===== src/rtl/wb_irq_timer_pkg.sv =====
// Shared register map, CTRL/STATUS bit positions and byte-lane helper for wb_irq_timer.
package wb_irq_timer_pkg;

    // Word index, taken from wb_adr_i[4:2]
    localparam logic [2:0] REG_CTRL   = 3'd0;
    localparam logic [2:0] REG_LOAD   = 3'd1;
    localparam logic [2:0] REG_COUNT  = 3'd2;
    localparam logic [2:0] REG_STATUS = 3'd3;

    // CTRL fields
    localparam int unsigned CTRL_EN        = 0;
    localparam int unsigned CTRL_PERIODIC  = 1;
    localparam int unsigned CTRL_IE        = 2;
    localparam int unsigned CTRL_PRESC_LSB = 8;

    // STATUS fields
    localparam int unsigned STATUS_PEND = 0;

    // Replace only the byte lanes enabled in sel
    function automatic logic [31:0] lane_merge(input logic [31:0] old_v,
                                               input logic [31:0] new_v,
                                               input logic [3:0]  sel);
        logic [31:0] m;
        m = '0;
        for (int unsigned i = 0; i < 4; i++) begin
            m[i*8 +: 8] = {8{sel[i]}};
        end
        return (old_v & ~m) | (new_v & m);
    endfunction

endpackage


===== src/rtl/wb_irq_timer_if.sv =====
// Wishbone B3 classic slave bus bundle for wb_irq_timer.
interface wb_irq_timer_if;
    logic [4:0]  wb_adr_i;
    logic [31:0] wb_dat_i;
    logic [3:0]  wb_sel_i;
    logic        wb_we_i;
    logic        wb_cyc_i;
    logic        wb_stb_i;
    logic [31:0] wb_dat_o;
    logic        wb_ack_o;
    logic        wb_err_o;
    logic        wb_rty_o;

    modport master (
        output wb_adr_i, wb_dat_i, wb_sel_i, wb_we_i, wb_cyc_i, wb_stb_i,
        input  wb_dat_o, wb_ack_o, wb_err_o, wb_rty_o
    );

    modport slave (
        input  wb_adr_i, wb_dat_i, wb_sel_i, wb_we_i, wb_cyc_i, wb_stb_i,
        output wb_dat_o, wb_ack_o, wb_err_o, wb_rty_o
    );
endinterface


===== src/rtl/wb_irq_timer_cnt.sv =====
// Prescaler and down-counter; flags expiry when a tick lands on COUNT==0.
module wb_irq_timer_cnt #(
    parameter int unsigned PRESCALE_W = 8
) (
    input  logic                  clk_i,
    input  logic                  rst_i,
    input  logic                  en_i,
    input  logic                  periodic_i,
    input  logic [PRESCALE_W-1:0] presc_i,
    input  logic [31:0]           load_i,
    input  logic                  ctrl_wr_i,
    input  logic                  cnt_wr_i,
    input  logic [31:0]           cnt_wdata_i,
    output logic [31:0]           count_o,
    output logic                  expire_o
);

    logic [PRESCALE_W-1:0] pcnt_q, pcnt_d;
    logic                  tick_q, tick_d;
    logic [31:0]           count_q, count_d;
    logic                  tick;

    // Tick is registered; gating with EN drops a tick left over from the cycle EN was cleared
    assign tick     = tick_q & en_i;
    assign expire_o = tick & (count_q == '0);
    assign count_o  = count_q;

    // Prescaler: count 0..PRESC, tick on the wrap; cleared while disabled or on CTRL write
    always_comb begin
        pcnt_d = pcnt_q;
        tick_d = 1'b0;
        if (!en_i || ctrl_wr_i) begin
            pcnt_d = '0;
        end else if (pcnt_q == presc_i) begin
            pcnt_d = '0;
            tick_d = 1'b1;
        end else begin
            pcnt_d = pcnt_q + PRESCALE_W'(1);
        end
    end

    // Counter: bus write wins over decrement or reload
    always_comb begin
        count_d = count_q;
        if (cnt_wr_i) begin
            count_d = cnt_wdata_i;
        end else if (tick) begin
            if (count_q != '0)  count_d = count_q - 32'd1;
            else if (periodic_i) count_d = load_i;
            else                 count_d = '0;
        end
    end

    // State registers
    always_ff @(posedge clk_i or posedge rst_i) begin
        if (rst_i) begin
            pcnt_q  <= '0;
            tick_q  <= 1'b0;
            count_q <= '0;
        end else begin
            pcnt_q  <= pcnt_d;
            tick_q  <= tick_d;
            count_q <= count_d;
        end
    end

endmodule


===== src/rtl/wb_irq_timer.sv =====
// Wishbone-mapped interval timer with level interrupt.
module wb_irq_timer
    import wb_irq_timer_pkg::*;
#(
    parameter int unsigned PRESCALE_W = 8,
    parameter logic [31:0] LOAD_RESET = 32'h0
) (
    input  logic           wb_clk_i,
    input  logic           wb_rst_i,
    wb_irq_timer_if.slave  wb,
    output logic           irq_o
);

    logic                  en_q, en_d, per_q, per_d, ie_q, ie_d, pend_q, pend_d;
    logic [PRESCALE_W-1:0] presc_q, presc_d;
    logic [31:0]           load_q, load_d;
    logic                  ack_q, ack_d, err_q, err_d;
    logic [31:0]           dat_q, dat_d;

    logic        req, bad, wr_ok, ctrl_wr, load_wr, cnt_wr, stat_wr;
    logic [2:0]  word;
    logic [31:0] count, rdata, ctrl_img, ctrl_base, ctrl_new;
    logic        expire, en_hw;
    logic        unused_ok;

    assign req     = wb.wb_cyc_i & wb.wb_stb_i & ~ack_q & ~err_q;
    assign bad     = wb.wb_adr_i[4];
    assign word    = wb.wb_adr_i[4:2];
    assign wr_ok   = req & wb.wb_we_i & ~bad;
    assign ctrl_wr = wr_ok & (word == REG_CTRL);
    assign load_wr = wr_ok & (word == REG_LOAD);
    assign cnt_wr  = wr_ok & (word == REG_COUNT);
    assign stat_wr = wr_ok & (word == REG_STATUS);

    // Hardware clear of EN on one-shot expiry; a CTRL write merges over this value
    assign en_hw = en_q & ~(expire & ~per_q);

    // CTRL image for reads (current) and as write base (after hardware clear)
    always_comb begin
        ctrl_img = '0;
        ctrl_img[CTRL_EN]       = en_q;
        ctrl_img[CTRL_PERIODIC] = per_q;
        ctrl_img[CTRL_IE]       = ie_q;
        ctrl_img[CTRL_PRESC_LSB +: PRESCALE_W] = presc_q;
        ctrl_base = ctrl_img;
        ctrl_base[CTRL_EN]      = en_hw;
    end

    assign ctrl_new = lane_merge(ctrl_base, wb.wb_dat_i, wb.wb_sel_i);

    wb_irq_timer_cnt #(.PRESCALE_W(PRESCALE_W)) u_cnt (
        .clk_i       (wb_clk_i),
        .rst_i       (wb_rst_i),
        .en_i        (en_q),
        .periodic_i  (per_q),
        .presc_i     (presc_q),
        .load_i      (load_q),
        .ctrl_wr_i   (ctrl_wr),
        .cnt_wr_i    (cnt_wr),
        .cnt_wdata_i (lane_merge(count, wb.wb_dat_i, wb.wb_sel_i)),
        .count_o     (count),
        .expire_o    (expire)
    );

    // Register next-state: bus writes, W1C of PEND, expiry sets PEND last so it wins
    always_comb begin
        en_d    = en_hw;
        per_d   = per_q;
        ie_d    = ie_q;
        presc_d = presc_q;
        load_d  = load_q;
        pend_d  = pend_q;
        if (ctrl_wr) begin
            en_d    = ctrl_new[CTRL_EN];
            per_d   = ctrl_new[CTRL_PERIODIC];
            ie_d    = ctrl_new[CTRL_IE];
            presc_d = ctrl_new[CTRL_PRESC_LSB +: PRESCALE_W];
        end
        if (load_wr) load_d = lane_merge(load_q, wb.wb_dat_i, wb.wb_sel_i);
        if (stat_wr && wb.wb_sel_i[0] && wb.wb_dat_i[STATUS_PEND]) pend_d = 1'b0;
        if (expire) pend_d = 1'b1;
    end

    // Read mux, sampled at request time
    always_comb begin
        rdata = '0;
        case (word)
            REG_CTRL:   rdata = ctrl_img;
            REG_LOAD:   rdata = load_q;
            REG_COUNT:  rdata = count;
            REG_STATUS: rdata[STATUS_PEND] = pend_q;
            default:    rdata = '0;
        endcase
    end

    // Single-cycle termination; error window 0x10-0x1C reads 0
    always_comb begin
        ack_d = req & ~bad;
        err_d = req & bad;
        dat_d = (req && !bad && !wb.wb_we_i) ? rdata : '0;
    end

    // State registers
    always_ff @(posedge wb_clk_i or posedge wb_rst_i) begin
        if (wb_rst_i) begin
            en_q    <= 1'b0;
            per_q   <= 1'b0;
            ie_q    <= 1'b0;
            presc_q <= '0;
            load_q  <= LOAD_RESET;
            pend_q  <= 1'b0;
            ack_q   <= 1'b0;
            err_q   <= 1'b0;
            dat_q   <= '0;
        end else begin
            en_q    <= en_d;
            per_q   <= per_d;
            ie_q    <= ie_d;
            presc_q <= presc_d;
            load_q  <= load_d;
            pend_q  <= pend_d;
            ack_q   <= ack_d;
            err_q   <= err_d;
            dat_q   <= dat_d;
        end
    end

    assign wb.wb_ack_o = ack_q;
    assign wb.wb_err_o = err_q;
    assign wb.wb_dat_o = dat_q;
    assign wb.wb_rty_o = 1'b0;
    assign irq_o       = pend_q & ie_q;

    assign unused_ok = ^{wb.wb_adr_i[1:0], ctrl_new};

endmodule


===== src/flat_wrapper.sv =====
// flat-port wrapper written by rule: the top's interface ports become plain ports
module wb_irq_timer_flat import wb_irq_timer_pkg::*;
#(
    parameter int unsigned PRESCALE_W = 8,
    parameter logic [31:0] LOAD_RESET = 32'h0
)
  (wb_clk_i, wb_rst_i, irq_o, wb_wb_adr_i, wb_wb_dat_i, wb_wb_sel_i, wb_wb_we_i, wb_wb_cyc_i, wb_wb_stb_i, wb_wb_dat_o, wb_wb_ack_o, wb_wb_err_o, wb_wb_rty_o);
  wb_irq_timer_if wb_i ();
  input  logic wb_clk_i;
  input  logic wb_rst_i;
  output logic irq_o;
  input wire logic [$bits(wb_i.wb_adr_i)-1:0] wb_wb_adr_i;
  input wire logic [$bits(wb_i.wb_dat_i)-1:0] wb_wb_dat_i;
  input wire logic [$bits(wb_i.wb_sel_i)-1:0] wb_wb_sel_i;
  input wire logic [$bits(wb_i.wb_we_i)-1:0] wb_wb_we_i;
  input wire logic [$bits(wb_i.wb_cyc_i)-1:0] wb_wb_cyc_i;
  input wire logic [$bits(wb_i.wb_stb_i)-1:0] wb_wb_stb_i;
  output wire logic [$bits(wb_i.wb_dat_o)-1:0] wb_wb_dat_o;
  output wire logic [$bits(wb_i.wb_ack_o)-1:0] wb_wb_ack_o;
  output wire logic [$bits(wb_i.wb_err_o)-1:0] wb_wb_err_o;
  output wire logic [$bits(wb_i.wb_rty_o)-1:0] wb_wb_rty_o;
  assign wb_i.wb_adr_i = wb_wb_adr_i;
  assign wb_i.wb_dat_i = wb_wb_dat_i;
  assign wb_i.wb_sel_i = wb_wb_sel_i;
  assign wb_i.wb_we_i = wb_wb_we_i;
  assign wb_i.wb_cyc_i = wb_wb_cyc_i;
  assign wb_i.wb_stb_i = wb_wb_stb_i;
  assign wb_wb_dat_o = wb_i.wb_dat_o;
  assign wb_wb_ack_o = wb_i.wb_ack_o;
  assign wb_wb_err_o = wb_i.wb_err_o;
  assign wb_wb_rty_o = wb_i.wb_rty_o;
  wb_irq_timer #(.PRESCALE_W(PRESCALE_W), .LOAD_RESET(LOAD_RESET)) u_core (.wb_clk_i(wb_clk_i), .wb_rst_i(wb_rst_i), .wb(wb_i), .irq_o(irq_o));
endmodule

===== config.mk =====
export PLATFORM = ihp-sg13g2
export DESIGN_NAME = wb_irq_timer_flat
export DESIGN_NICKNAME = d
export VERILOG_FILES = /design/src/rtl/wb_irq_timer_pkg.sv /design/src/rtl/wb_irq_timer_if.sv /design/src/rtl/wb_irq_timer_cnt.sv /design/src/rtl/wb_irq_timer.sv /design/src/flat_wrapper.sv
export SDC_FILE = /design/constraint.sdc
export NUM_CORES = 1
export LEC_CHECK = 0
export BUFFER_PORTS_ARGS = -buffer_cell sg13g2_buf_2
export CORE_MARGIN = 24
export CORE_UTILIZATION = 35
export CTS_BUF_LIST = sg13g2_buf_2 sg13g2_buf_4 sg13g2_buf_8
export CTS_CLUSTER_SIZE = 8
export DETAILED_ROUTE_END_ITERATION = 6
export GPL_ROUTABILITY_DRIVEN = 0
export PLACE_DENSITY = 0.59
export SYNTH_ARGS = -nofsm -noshare
export SYNTH_HDL_FRONTEND = slang
export SYNTH_SLANG_ARGS = --single-unit

===== constraint.sdc =====
create_clock -name wb_clk_i -period 3.2 [get_ports wb_clk_i]
set_clock_uncertainty 0.2 [all_clocks]
set_input_delay 0.32 -clock wb_clk_i [delete_from_list [all_inputs] [get_ports wb_clk_i]]
set_output_delay 0.32 -clock wb_clk_i [all_outputs]
set_load 0.02 [all_outputs]

# After elaboration in Yosys (flattened, before gate mapping)

Cells that the tools add are included.
Widths: inputs -> output; s select.

Register bits: 119
Bits of input ports: 46

Add/subtract/negate cells: 2
Equality and inequality tests: 4
Multiplexer cells: 14
Bitwise logic cells: 29
Reductions and logical operators: 13

Operators by type and width:

| kind                  | count |
|---|---|
| $mux 32               | 5 |
| $and 32x32->32        | 3 |
| $pmux 31 s3           | 1 |
| $or 32x32->32         | 2 |
| $logic_not 32->1      | 1 |
| $not 32->32           | 1 |
| $reduce_bool 32->1    | 1 |
| $sub 32x1->32 const B | 1 |
| $and 1x1->1           | 16 |
| $and 16x16->16        | 1 |
| $mux 8                | 2 |
| $or 16x16->16         | 1 |
| $add 8x1->8 const B   | 1 |
| $eq 8x8->1            | 1 |
| $eq 3x2->1 const B    | 2 |
| $mux 1                | 5 |
| $not 1->1             | 5 |
| $logic_and 1x1->1     | 4 |
| $pmux 1 s4            | 1 |
| $reduce_bool 2->1     | 2 |
| $eq 3x1->1 const B    | 1 |
| $logic_not 1->1       | 3 |
| $logic_not 3->1       | 1 |
| $logic_or 1x1->1      | 1 |

# Longest topological paths before layout

Gate-level depths: netlist of the first run.

Depth after elaboration: 10
Depth in mapped cells: 10
Gate-level depth less buffers: 6

# Modules after synthesis

A second synthesis of the first run with hierarchy kept.

Cells, all modules: 623
Area total of the unflattened synthesis: 11430.4 µm²

Modules (own cells, without submodules):

| module           | times used | cells an instance | area each (µm²) | seq. area each (µm²) |
|---|---|---|---|---|
| wb_irq_timer     | 1          | 278               | 6429.1          | 3821.1 |
| wb_irq_timer_cnt | 1          | 345               | 5001.4          | 2008.5 |

# Least setup slack after synthesis of the first run

OpenSTA, ideal clock, no wires.

Kind: input -> register
Start: input wb_wb_adr_i[2]
End: register u_core.u_cnt.count_q[14] (netlist: u_core.u_cnt.count_o[14])
Library setup time: 0.138 ns
Data arrival time: 1.290 ns
Required time: 2.862 ns
Setup slack: 1.572 ns
Stages on the path: 9
Buffers on the path: 5
Cells stage by stage: buf_2 nor2b_1 and4_1 buf_2 nor2_1 buf_2 buf_2 buf_2 a221oi_1

Longest elaborated chain between the ends: 3
Elaborated cells on any way between the ends: 4
Classes of those cells: eq/ne: 1; mux: 1; bitwise: 1; reduce/logical: 1

RTL lines:

| element                                             | RTL line               | text |
|---|---|---|
| start, declared                                     | flat_wrapper.sv:12     | `input wire logic [$bits(wb_i.wb_adr_i)-1:0] wb_wb_adr_i;` |
| $eq 3x2->1 (*)                                      | wb_irq_timer.sv:32     | `assign cnt_wr = wr_ok & (word == REG_COUNT);` |
| $and 1x1->1 (*)                                     | wb_irq_timer.sv:32     |  |
| $mux 32 / $reduce_bool 2->1 (equally long branches) | n/a                    |  |
| end signal, assigned                                | wb_irq_timer_cnt.sv:63 | `count_q <= count_d;` |
| end, declared                                       | wb_irq_timer_cnt.sv:20 | `logic [31:0] count_q, count_d;` |

Every way passes the cells marked *; elsewhere a longest branch is shown, timed or not.
A chain may end at the register's enable or synchronous reset.

# Worst setup path in the final report of the first run

Start: register u_core.u_cnt.count_q[12] (netlist: u_core.u_cnt.count_o[12])
End: register u_core.u_cnt.count_q[21] (netlist: u_core.u_cnt.count_o[21])

Longest elaborated chain between the ends: 4
Elaborated cells on any way between the ends: 5
Classes of those cells: add/sub: 1; mux: 3; reduce/logical: 1

RTL lines:

| element                                                    | RTL line               | text |
|---|---|---|
| $sub 32x1->32 / $reduce_bool 32->1 (equally long branches) | wb_irq_timer_cnt.sv:48 | `if (count_q != '0) count_d = count_q - 32'd1;` |
| $mux 32 (*)                                                | wb_irq_timer_cnt.sv:48 |  |
| $mux 32 (*)                                                | wb_irq_timer_cnt.sv:47 | `end else if (tick) begin` |
| $mux 32 (*)                                                | wb_irq_timer_cnt.sv:45 | `if (cnt_wr_i) begin` |

Every way passes the cells marked *; elsewhere a longest branch is shown, timed or not. The select of a mux whose other input is x is not followed.

==> out/results.tsv, run 1 <==
stage	metric	value	unit
drt	routed_wl	23.8	mm
worst_setup_path	critPathBufInv	0	
clocking	cts_tree	done	
global_routing	grt_pass1_vias	5281	
status	outcome	finished, violations left	
die	fp.dieW	226	µm
die	tapCellCount	0	
pwr	power_switching	0.780	mW
drt	route.detailed.drc	0	
drt	avgViaCountPerCell	6.55	
worst_setup_path	critical_path_class	reg2reg	
timing	drv_fanout	1	
synthesis	synthTopCellsByArea	dfrbpq_1 (53%), mux2_1 (9.2%), nor2_1 (4.4%), a22oi_1 (3.8%), a21oi_1 (3.3%)	
drt	num_vias	4938	
worst_setup_path	startpoint	u_core.u_cnt.count_o[12]	
pwr	p_clk_share	39.1	%
worst_setup_path	startpoint_type	flip-flop	
timing	tightestPinTransition	453	ps
timing	finalMaxSlewViolations	0	
pwr	p_leak	1190	nW
drt	dr.pass1.iters	4	
worst_setup_path	rr_startpoint	u_core.u_cnt.count_o[12]	
clocking	cts.clk_slew.worst_paths	20	ps
synthesis	synth_comb_area_leader	simple AND/OR/NAND/NOR gates	
pwr	power_density	326	nW/µm²
synthesis	ys_seq_area_share	52.5	%
synthesis	syn_avg_cell_area	18.1	µm²
pwr	p_seq_share	54.2	%
synthesis	synth_compound_area_share	11.8	%
min_path	min-delay-start	wb_wb_dat_i[22]	
min_path	hold_path.class	in2reg	
drt	routed-wl-metal3	11.3	mm
cells_and_area	design_area	13000	µm²
cells_and_area	drive_above_1_share	18.3	%
synthesis	ys.flop_type	dfrbpq_1	
die	initial_core_util	35.9	%
pwr	power.internal	3.44	mW
timing	rsz0062_at_grt	false	
pwr	irDropWorstVdd	6.21	mV
die	ioPinCount	82	
drt	metal4_length	362	µm
die	row_count	46	
synthesis	synth.top_cell.area_share	52.5	%
clocking	clk_latency	310	ps
cells_and_area	layout_common_cells	dfrbpq_1 (119), buf_2 (78), nor2_1 (67), mux2_1 (56), buf_1 (51)	
worst_setup_path	crit_family	simple AND/OR/NAND/NOR gates	
clocking	cts_resized	0	
place	port_buffers	78	
worst_setup_path	cp_common_cell	nand3_1	
global_routing	track_usage	6.22	%
timing	timing.final.crit_share	66.9	%
clocking	cts_setup_buffers	0	
timing	period_needed	2140	ps
global_routing	grt_pass1_wl	36.4	mm
cells_and_area	synthToLayoutAreaGrowth	16.9	%
clocking	cts_root_buf	buf_8	
pwr	switching_share	18.5	%
synthesis	synth_nets	659	
drt	wl_metal2	12.2	mm
drt	drt_iter0_markers	236	
timing	tns	0	ps
clocking	clkSinkCount	119	
synthesis	yosys.area_share.simple	17.9	%
status	violations	max-fanout violations	
place	place_area	11700	µm²
global_routing	grt_max_degree	17	
job	maxCapViolations	0	
worst_setup_path	cp-end-kind	flip-flop	
cells_and_area	num_antenna_cells	0	
synthesis	synth_warnings	1	
synthesis	synth_area	11100	µm²
worst_setup_path	cpMaxStageDelayCell	nand3_1	
synthesis	synthDistinctLibCells	37	
die	die_y	226	µm
clocking	cts_hold_repair.buffers	6	
synthesis	ys_ff_latch	119	
cells_and_area	nets	793	
global_routing	antenna_found_initial	0	
worst_setup_path	critical_path.cell_chain	nor3_2 > nand2_1 > nor3_1 > nand3_1 > or2_1 > nand3_1	
worst_setup_path	worst_ep_required_time	3190	ps
timing	timing.fmax	467	MHz
worst_setup_path	crit_arrival	2130	ps
synthesis	yosys.area_share.xor_xnor	2.88	%
drt	postRouteAntennaNets	0	
timing	hold_violations	0	
timing	timing.slew.headroom	81.9	%
pwr	comb_power_share	6.8	%
die	dieArea	51100	µm²
clocking	cts_buffer_depth	3	
clocking	cts_made_buffers	49	
global_routing	overflow	0	
timing	finalSetupViolCount	0	
worst_setup_path	r2r_setup_slack	1060	ps
place	place_hpwl	18.2	mm
cells_and_area	final_common_cell	dfrbpq_1	
clocking	htreeDepth	5	
worst_setup_path	critPathMaxFanout	8	
worst_setup_path	cpPeakStageDelay	500	ps
drt	wl_per_cell	31.6	µm
die	core_area	30900	µm²
synthesis	synth_top_area_cell	dfrbpq_1	
synthesis	syn_inst	613	
synthesis	synth.area.mux_share	9.50	%
[worst min-delay path: stages]
cell and delay, ps:
buf_2 60, nor2_1 60, a221oi_1 40
[power groups by stage]
stage	Sequential (mW)	Clock, mW	Combinational, mW
global placement	2.30	0	0.272
detailed placement	2.30	0	0.280
global route	2.30	1.74	0.317
CTS	2.29	1.66	0.286
floorplan	2.26	0	0.249
finish	2.29	1.65	0.286
[path summary, 6_finish.rpt]
path                                            endpoint  cells past startpoint
worst max-delay path            u_core.u_cnt.count_o[21]                      6
worst min-delay path            u_core.u_cnt.count_o[22]                      3
worst max register to register  u_core.u_cnt.count_o[21]                      6
worst min register to register    u_core.wb.wb_dat_o[25]                      2
max in group asynchronous         u_core.wb.wb_dat_o[24]                      6
min in group asynchronous              u_core.presc_q[2]                      2
[cell families after synthesis]
logic type             after synthesis
AO/OA/AOI/OAI                      126
XOR/XNOR                            22
buffers and inverters               67
flip-flops                         119
multiplexers                        57
other                                1
AND/OR/NAND/NOR                    221
[Yosys cell counts, types with 3 or more instances]
| cell type | number |
|---|---|
| or3_1 | 3 |
| a21oi_1 | 40 |
| nand2_2 | 3 |
| nor2b_1 | 6 |
| nor4_1 | 11 |
| nor3_1 | 22 |
| buf_2 | 9 |
| xnor2_1 | 6 |
| nand2_1 | 36 |
| buf_8 | 4 |
| or2_1 | 10 |
| and3_1 | 7 |
| dfrbpq_1 | 119 |
| buf_1 | 33 |
| xor2_1 | 16 |
| and2_1 | 13 |
| a221oi_1 | 15 |
| and4_1 | 6 |
| mux2_1 | 56 |
| nand2b_1 | 7 |
| nand3_1 | 12 |
| a22oi_1 | 39 |
| o21ai_1 | 27 |
| nor2_1 | 67 |
| inv_1 | 15 |
| nand4_1 | 8 |
| a21o_1 | 5 |
| buf_4 | 6 |
[stage by stage]
step | hold WS [ps] | setup WS [ps] | power (mW) | std cells | utilization (%)
detailed placement | 111 | 925 | 2.58 | 690 | 37.8
finish | 13.7 | 1060 | 4.22 | 754 | 42.0
global placement | 108 | 943 | 2.57 | 690 | 37.8
floorplan | 78.9 | 433 | 2.51 | 613 | -
CTS | 1.02 | 1020 | 4.24 | 754 | 42.0
global route | 0.0415 | 860 | 4.36 | 754 | 42.0
[sequential cells by signal, summed over array words and instances, names as in the netlist, 8 cells and up]
name	count
u_core.u_cnt.count_o	32
u_core.load_q	32
u_core.presc_q	8
u_core.wb.wb_dat_o	32
u_core.u_cnt.pcnt_q	8
[area by class of cell]
cell class,instances,area (µm²)
fillers,1900,17900
inverters,15,81.6
clock buffers,49,1160
multi-input cells,426,4670
flip-flops and latches,119,5830
repair buffers,135,1180
clock inverters,9,49.0
tie cells,1,7.26
[layer usage]
layer   track usage [%]  share of wire [%]  vias to the layer above
Metal5                0                  0                        -
Metal4           0.0685                1.5                        0
Metal3             10.8                 47                       83
Metal2             14.3                 51                     2307
Metal1                -                  -                     2548
Note: power is estimated with default switching activity, not from simulation.
==> run 2: changes to the inputs <==
==> constraint.sdc (replaced) <==
create_clock -name wb_clk_i -period 2 [get_ports wb_clk_i]
set_clock_uncertainty 0.2 [all_clocks]
set_input_delay 0.2 -clock wb_clk_i [delete_from_list [all_inputs] [get_ports wb_clk_i]]
set_output_delay 0.2 -clock wb_clk_i [all_outputs]
set_load 0.02 [all_outputs]
==> run 2 against run 1 <==
Effect of this change:
- the run still ends with max-fanout violations unresolved
- hold slack better by 14 ps
- routed wire length is 3.5% higher
- sequential share of layout area is 2.6 points lower
- sequential power is 60% higher
- largest power group unchanged
==> out/results.tsv, run 2 (synthesis gave the netlist of run 1 again) <==
stage	metric	value	unit	change
die	tapCellCount	0		unchanged
clocking	cts_tree	done		
pwr	irDropWorstVdd	5.33	mV	-14%
die	core_area	30900	µm²	unchanged
clocking	cts.clk_slew.worst_paths	20	ps	about the same
die	fp.dieW	226	µm	unchanged
min_path	hold_path.class	in2reg		
pwr	p_leak	1150	nW	-2.9%
die	dieArea	51100	µm²	unchanged
cells_and_area	final_common_cell	dfrbpq_1		
drt	routed-wl-metal3	11.7	mm	+4.1%
clocking	cts_setup_buffers	0		unchanged
timing	timing.final.crit_share	93.5	%	
drt	dr.pass1.iters	5		+1
min_path	min_path_cells	4		+1
status	outcome	finished, violations left		
global_routing	grt_pass1_wl	38.2	mm	+4.8%
timing	finalSetupViolCount	0		unchanged
worst_setup_path	worst_ep_required_time	1970	ps	-1220 ps
pwr	p_seq_share	53.8	%	-0.4 points
place	place_hpwl	18.5	mm	+1.5%
global_routing	overflow	0		unchanged
cells_and_area	layout_common_cells	dfrbpq_1 (119), buf_2 (86), nor2_1 (67), buf_1 (67), mux2_1 (56)		
job	maxCapViolations	0		unchanged
timing	hold_violations	0		unchanged
global_routing	grt_max_degree	17		unchanged
die	ioPinCount	82		unchanged
worst_setup_path	rr_endpoint	u_core.u_cnt.count_o[30]		
timing	finalMaxSlewViolations	0		unchanged
min_path	min-delay-start	wb_wb_adr_i[3]		
drt	routed_wl	24.7	mm	+3.5%
clocking	clk_latency	300	ps	about the same
worst_setup_path	startpoint_type	input pin		
clocking	cts_buffer_depth	3		unchanged
timing	period_needed	1870	ps	
status	violations	max-fanout violations		
timing	timing.fmax	535	MHz	
worst_setup_path	crit_arrival	1840	ps	-290 ps
drt	drt_iter0_markers	209		-11%
drt	metal4_length	483	µm	+33%
clocking	cts_root_buf	buf_8		
timing	timing.slew.headroom	85.9	%	+3.9 points
drt	num_vias	5271		+6.7%
clocking	clkSinkCount	119		unchanged
pwr	power_switching	1.27	mW	+62%
timing	tns	0	ps	unchanged
pwr	p_clk_share	38.8	%	-0.3 points
cells_and_area	drive_above_1_share	18.2	%	-0.14 points
timing	tightestPinTransition	354	ps	-98.8 ps
clocking	htreeDepth	5		unchanged
cells_and_area	fillers	1848		-2.7%
drt	route.detailed.drc	0		unchanged
die	row_count	46		unchanged
worst_setup_path	rr_startpoint	u_core.u_cnt.count_o[18]		
timing	rsz0062_at_grt	false		
cells_and_area	nets	854		+7.7%
pwr	comb_power_share	7.5	%	+0.7 points
global_routing	antenna_found_initial	0		unchanged
worst_setup_path	r2r_setup_slack	140	ps	-920 ps
pwr	switching_share	18.6	%	+0.10 points
clocking	cts_made_buffers	49		unchanged
place	port_buffers	78		unchanged
drt	wl_metal2	12.4	mm	+1.8%
die	die_y	226	µm	unchanged
min_path	min_to	u_core.pend_q		
cells_and_area	num_antenna_cells	0		unchanged
worst_setup_path	critPathMaxFanout	7		-1
die	initial_core_util	35.9	%	unchanged
pwr	power_density	495	nW/µm²	+52%
global_routing	track_usage	6.46	%	+0.24 points
timing	drv_fanout	1		unchanged
cells_and_area	synthToLayoutAreaGrowth	24.1	%	
pwr	finalPower	6.82	mW	+61%
pwr	power.internal	5.55	mW	+61%
drt	postRouteAntennaNets	0		unchanged
drt	wl_per_cell	30.3	µm	-4.2%
worst_setup_path	cp-end-kind	flip-flop		
worst_setup_path	rr_worst_depth	6		unchanged
worst_setup_path	critical_path_class	in2reg		
drt	avgViaCountPerCell	6.47		-1.2%
global_routing	grt_pass1_vias	5622		+6.5%
-- run 2: cell count changes in the layout (fill, tap and decap cells not counted) --
cell           previous run  this run
dlygate4sd3_1             6        42
buf_1                    51        67
buf_2                    78        86
buf_4                     0         1
inv_1                    24        23
inv_2                     0         1
-- run 2: layout make-up --
cell class,instances,area (µm²),area share [%]
Clock buffer,49,1160,8.40
Clock inverter,9,49.0,0.356
Tie cell,1,7.26,0.0527
Multi-Input combinational cell,426,4670,34.0
Inverter,15,83.5,0.606
Timing Repair Buffer,196,1970,14.3
Sequential cell,119,5830,42.3
-- run 2: how the worst max path moves through the flow --
stage	depth (start not counted)	startpoint	endpoint	slack [ps]
6_report	9	wb_wb_cyc_i	u_core.u_cnt.count_o[24]	130
3_5_place_dp	8	wb_wb_adr_i[3]	u_core.u_cnt.count_o[11]	170
4_1_cts	6	u_core.u_cnt.count_o[18]	u_core.u_cnt.count_o[30]	190
5_1_grt	9	wb_wb_cyc_i	u_core.u_cnt.count_o[11]	50
3_3_place_gp	8	wb_wb_adr_i[3]	u_core.u_cnt.count_o[11]	220
2_1_floorplan	1	wb_rst_i	u_core.en_q	350
-- run 2: power by group through the flow --
| stage | Sequential (mW) | Combinational [mW] | Clock (mW) |
|---|---|---|---|
| after global routing | 3.69 | 0.564 | 2.79 |
| final | 3.66 | 0.510 | 2.64 |
| after global placement | 3.68 | 0.448 | 0 |
| after detailed placement | 3.68 | 0.457 | 0 |
| after CTS | 3.66 | 0.509 | 2.66 |
| after floorplan | 3.60 | 0.398 | 0 |
-- run 2: critical path, cell delays in order --
cell	delay, ps
dlygate4sd3_1	340
buf_2	70
and2_1	110
and4_1	220
buf_1	230
nand2_2	160
nor2_1	80
dlygate4sd3_1	380
a221oi_1	40
-- run 2: layer usage --
metal	track usage (%)	part of all wire [%]
Metal5	0	0.13
Metal4	0.00856	2.0
Metal3	11.2	48
Metal2	15.0	50
-- run 2: timing repair --
item | CTS | global route
hold buffers | 42 | 0
hold endpoints to repair | 79 | 0
setup endpoints to repair | 0 | 0
gates resized for setup | 0 | 0
-- run 2: stage by stage --
step	area (µm²)	utilization [%]	hold slack, ps	instances	worst slack [ps]
final	13800	44.6	27.2	815	131
after global routing	13800	44.6	11.4	815	51.9
after CTS	13800	44.6	1.48	815	188
after detailed placement	11900	38.5	121	715	173
after global placement	11900	38.5	112	715	225
after floorplan	11100	-	78.9	613	349
==> run 3: changes to the inputs <==
--- a/config.mk
+++ b/config.mk
@@ -8,7 +8,6 @@
 export BUFFER_PORTS_ARGS = -buffer_cell sg13g2_buf_2
 export CORE_MARGIN = 24
 export CORE_UTILIZATION = 35
-export CTS_BUF_LIST = sg13g2_buf_2 sg13g2_buf_4 sg13g2_buf_8
 export CTS_CLUSTER_SIZE = 8
 export DETAILED_ROUTE_END_ITERATION = 6
 export GPL_ROUTABILITY_DRIVEN = 0
==> run 3 against run 2 <==
Effect of this change:
- the run still ends with max-fanout violations unresolved
- routed wire length increased by 1.8%
- highest routed layer unchanged
- critical path depth unchanged
- clock-buffer cell count unchanged
- clock power increased by 26%
- largest power group unchanged
- sequential power about the same
- first-iteration DRC count increased by 6.7%
==> out/results.tsv, run 3 (synthesis gave the netlist of run 1 again) <==
stage	metric	value	unit	change
status	outcome	finished, violations left		
status	violations	max-fanout violations		
cells_and_area	fillers	1820		-1.5%
drt	avgViaCountPerCell	6.41		-0.88%
timing	timing.final.crit_share	96.4	%	+3.0 points
timing	rsz0062_at_grt	false		
pwr	irDropWorstVdd	5.23	mV	-2.0%
cells_and_area	drive_above_1_share	18.4	%	+0.20 points
clocking	clkSinkCount	119		unchanged
timing	layout_setup_ws	71.5	ps	-59.3 ps
die	dieArea	51100	µm²	unchanged
pwr	power.internal	6.14	mW	+11%
timing	hold_violations	0		unchanged
die	ioPinCount	82		unchanged
min_path	hold_path.class	in2reg		
timing	period_needed	1930	ps	+59.3 ps
global_routing	overflow	0		unchanged
timing	tightestPinTransition	380	ps	+26.5 ps
pwr	p_leak	1130	nW	-1.9%
die	fp.dieW	226	µm	unchanged
place	place_area	11900	µm²	unchanged
place	post-place-ws	173	ps	unchanged
place	place_hpwl	18.5	mm	unchanged
drt	drt_iter0_markers	223		+6.7%
clocking	cts_made_buffers	49		unchanged
cells_and_area	nets	867		+1.5%
place	port_buffers	78		unchanged
cells_and_area	instances_no_fill	828		+1.6%
drt	wl_per_cell	30.3	µm	+0.22%
die	die_y	226	µm	unchanged
clocking	clk_latency	370	ps	+70 ps
global_routing	track_usage	6.55	%	+0.094 points
timing	timing.fmax	519	MHz	-3.1%
clocking	cts_tree	done		
worst_setup_path	critical_path_class	in2reg		
global_routing	antenna_found_initial	0		unchanged
clocking	cts_buffer_depth	3		unchanged
cells_and_area	design_area	14300	µm²	+4.1%
worst_setup_path	startpoint_type	input pin		
pwr	comb_power_share	7.0	%	-0.5 points
pwr	finalPower	7.51	mW	+10%
drt	routed_wl	25.1	mm	+1.8%
job	maxCapViolations	0		unchanged
pwr	power_density	525	nW/µm²	+5.9%
worst_setup_path	cpPeakStageDelay	370	ps	about the same
die	tapCellCount	0		unchanged
worst_setup_path	critPathMaxFanout	4		-3
worst_setup_path	cpMaxStageDelayCell	dlygate4sd3_1		
drt	postRouteAntennaNets	0		unchanged
timing	drv_fanout	1		unchanged
die	row_count	46		unchanged
cells_and_area	final_core_util	46.4	%	+1.8 points
clocking	htreeDepth	5		unchanged
timing	timing.slew.headroom	84.8	%	-1.1 points
cells_and_area	num_antenna_cells	0		unchanged
cells_and_area	register_area	5830	µm²	unchanged
pwr	switching_share	18.2	%	-0.34 points
worst_setup_path	worst_ep_required_time	2050	ps	+80 ps
worst_setup_path	crit_arrival	1980	ps	+140 ps
cells_and_area	layout_common_cells	dfrbpq_1 (119), buf_2 (86), buf_1 (68), nor2_1 (66), mux2_1 (56)		
pwr	p_seq_share	48.8	%	-5.0 points
drt	dr.pass1.iters	4		-1
worst_setup_path	crit_family	simple AND/OR/NAND/NOR gates		
clocking	cts_root_buf	buf_8		
timing	finalSetupViolCount	0		unchanged
global_routing	grt_max_degree	17		unchanged
clocking	cts.clk_slew.worst_paths	20	ps	about the same
worst_setup_path	cp-end-kind	flip-flop		
pwr	power_switching	1.37	mW	+8.2%
global_routing	grt_pass1_vias	5642		+0.36%
timing	holdWs	68.5	ps	+41.3 ps
worst_setup_path	critical_path.cell_chain	dlygate4sd3_1 > buf_2 > and2_1 > and3_1 > nand2_1 > nor3_1 > nand2_1 > mux2_1 > dlygate4sd3_1		
pwr	p_clk_share	44.2	%	+5.4 points
global_routing	grt_pass1_wl	38.8	mm	+1.6%
drt	num_vias	5308		+0.70%
place	place_inst	715		unchanged
worst_setup_path	critPathBufInv	3		-1
die	core_area	30900	µm²	unchanged
timing	finalMaxSlewViolations	0		unchanged
cells_and_area	synthToLayoutAreaGrowth	29.1	%	
drt	route.detailed.drc	0		unchanged
die	initial_core_util	35.9	%	unchanged
timing	tns	0	ps	unchanged
cells_and_area	multi_input_area	4680	µm²	+0.19%
cells_and_area	final_common_cell	dfrbpq_1		
==> run 3: changes by cell type in the layout (fill, tap and decap cells not counted), sizes merged <==
cell,change
buf,+2
dlygate4sd3,+11
==> run 3: what timing repair did <==
action,CTS,global route
resized for setup,0,5
endpoints found under the setup margin,0,4
hold buffers,53,0
setup buffers,0,2
hold endpoints to repair,83,0
==> run 3: routing by layer <==
layer / global-route usage, % / vias up / wire length (µm)
Metal3: 11.1 / 114 / 11700
Metal5: 0 / - / 26
Metal4: 0.00856 / 2 / 765
Metal2: 15.5 / 2490 / 12600
Metal1: - / 2702 / -
==> run 3: path summary, 6_finish.rpt <==
check	depth (start not counted)	to	startpoint	slack, ps
setup / recovery	9	u_core.per_q	wb_wb_cyc_i	70
hold / removal	4	u_core.wb.wb_dat_o[1]	wb_wb_adr_i[2]	70
setup reg to reg	8	u_core.u_cnt.count_o[16]	u_core.u_cnt.count_o[2]	110
hold reg to reg	1	u_core.u_cnt.pcnt_q[0]	u_core.u_cnt.pcnt_q[0]	130
max in group asynchronous	5	u_core.wb.wb_dat_o[7]	wb_rst_i	740
min in group asynchronous	3	u_core.u_cnt.count_o[5]	wb_rst_i	320
==> run 3: area by class of cell <==
cell class	instances	area share (%)
repair buffers	209	15.1
flip-flops and latches	119	40.7
inverters	15	0.583
clock buffers	49	10.5
multi-input cells	426	32.7
tie cells	1	0.0507
clock inverters	9	0.342
==> run 3: power by group through the flow <==
stage	Combinational [mW]	Sequential [mW]	Clock (mW)
finish	0.529	3.66	3.32
global placement	0.448	3.68	0
global route	0.583	3.69	3.48
detailed placement	0.457	3.68	0
floorplan	0.398	3.60	0
CTS	0.525	3.66	3.35
==> run 3: worst min-delay path, stage by stage <==
cell     delay (ps)
buf_2           110
mux2_1          120
a22oi_1          80
nor2_1           60
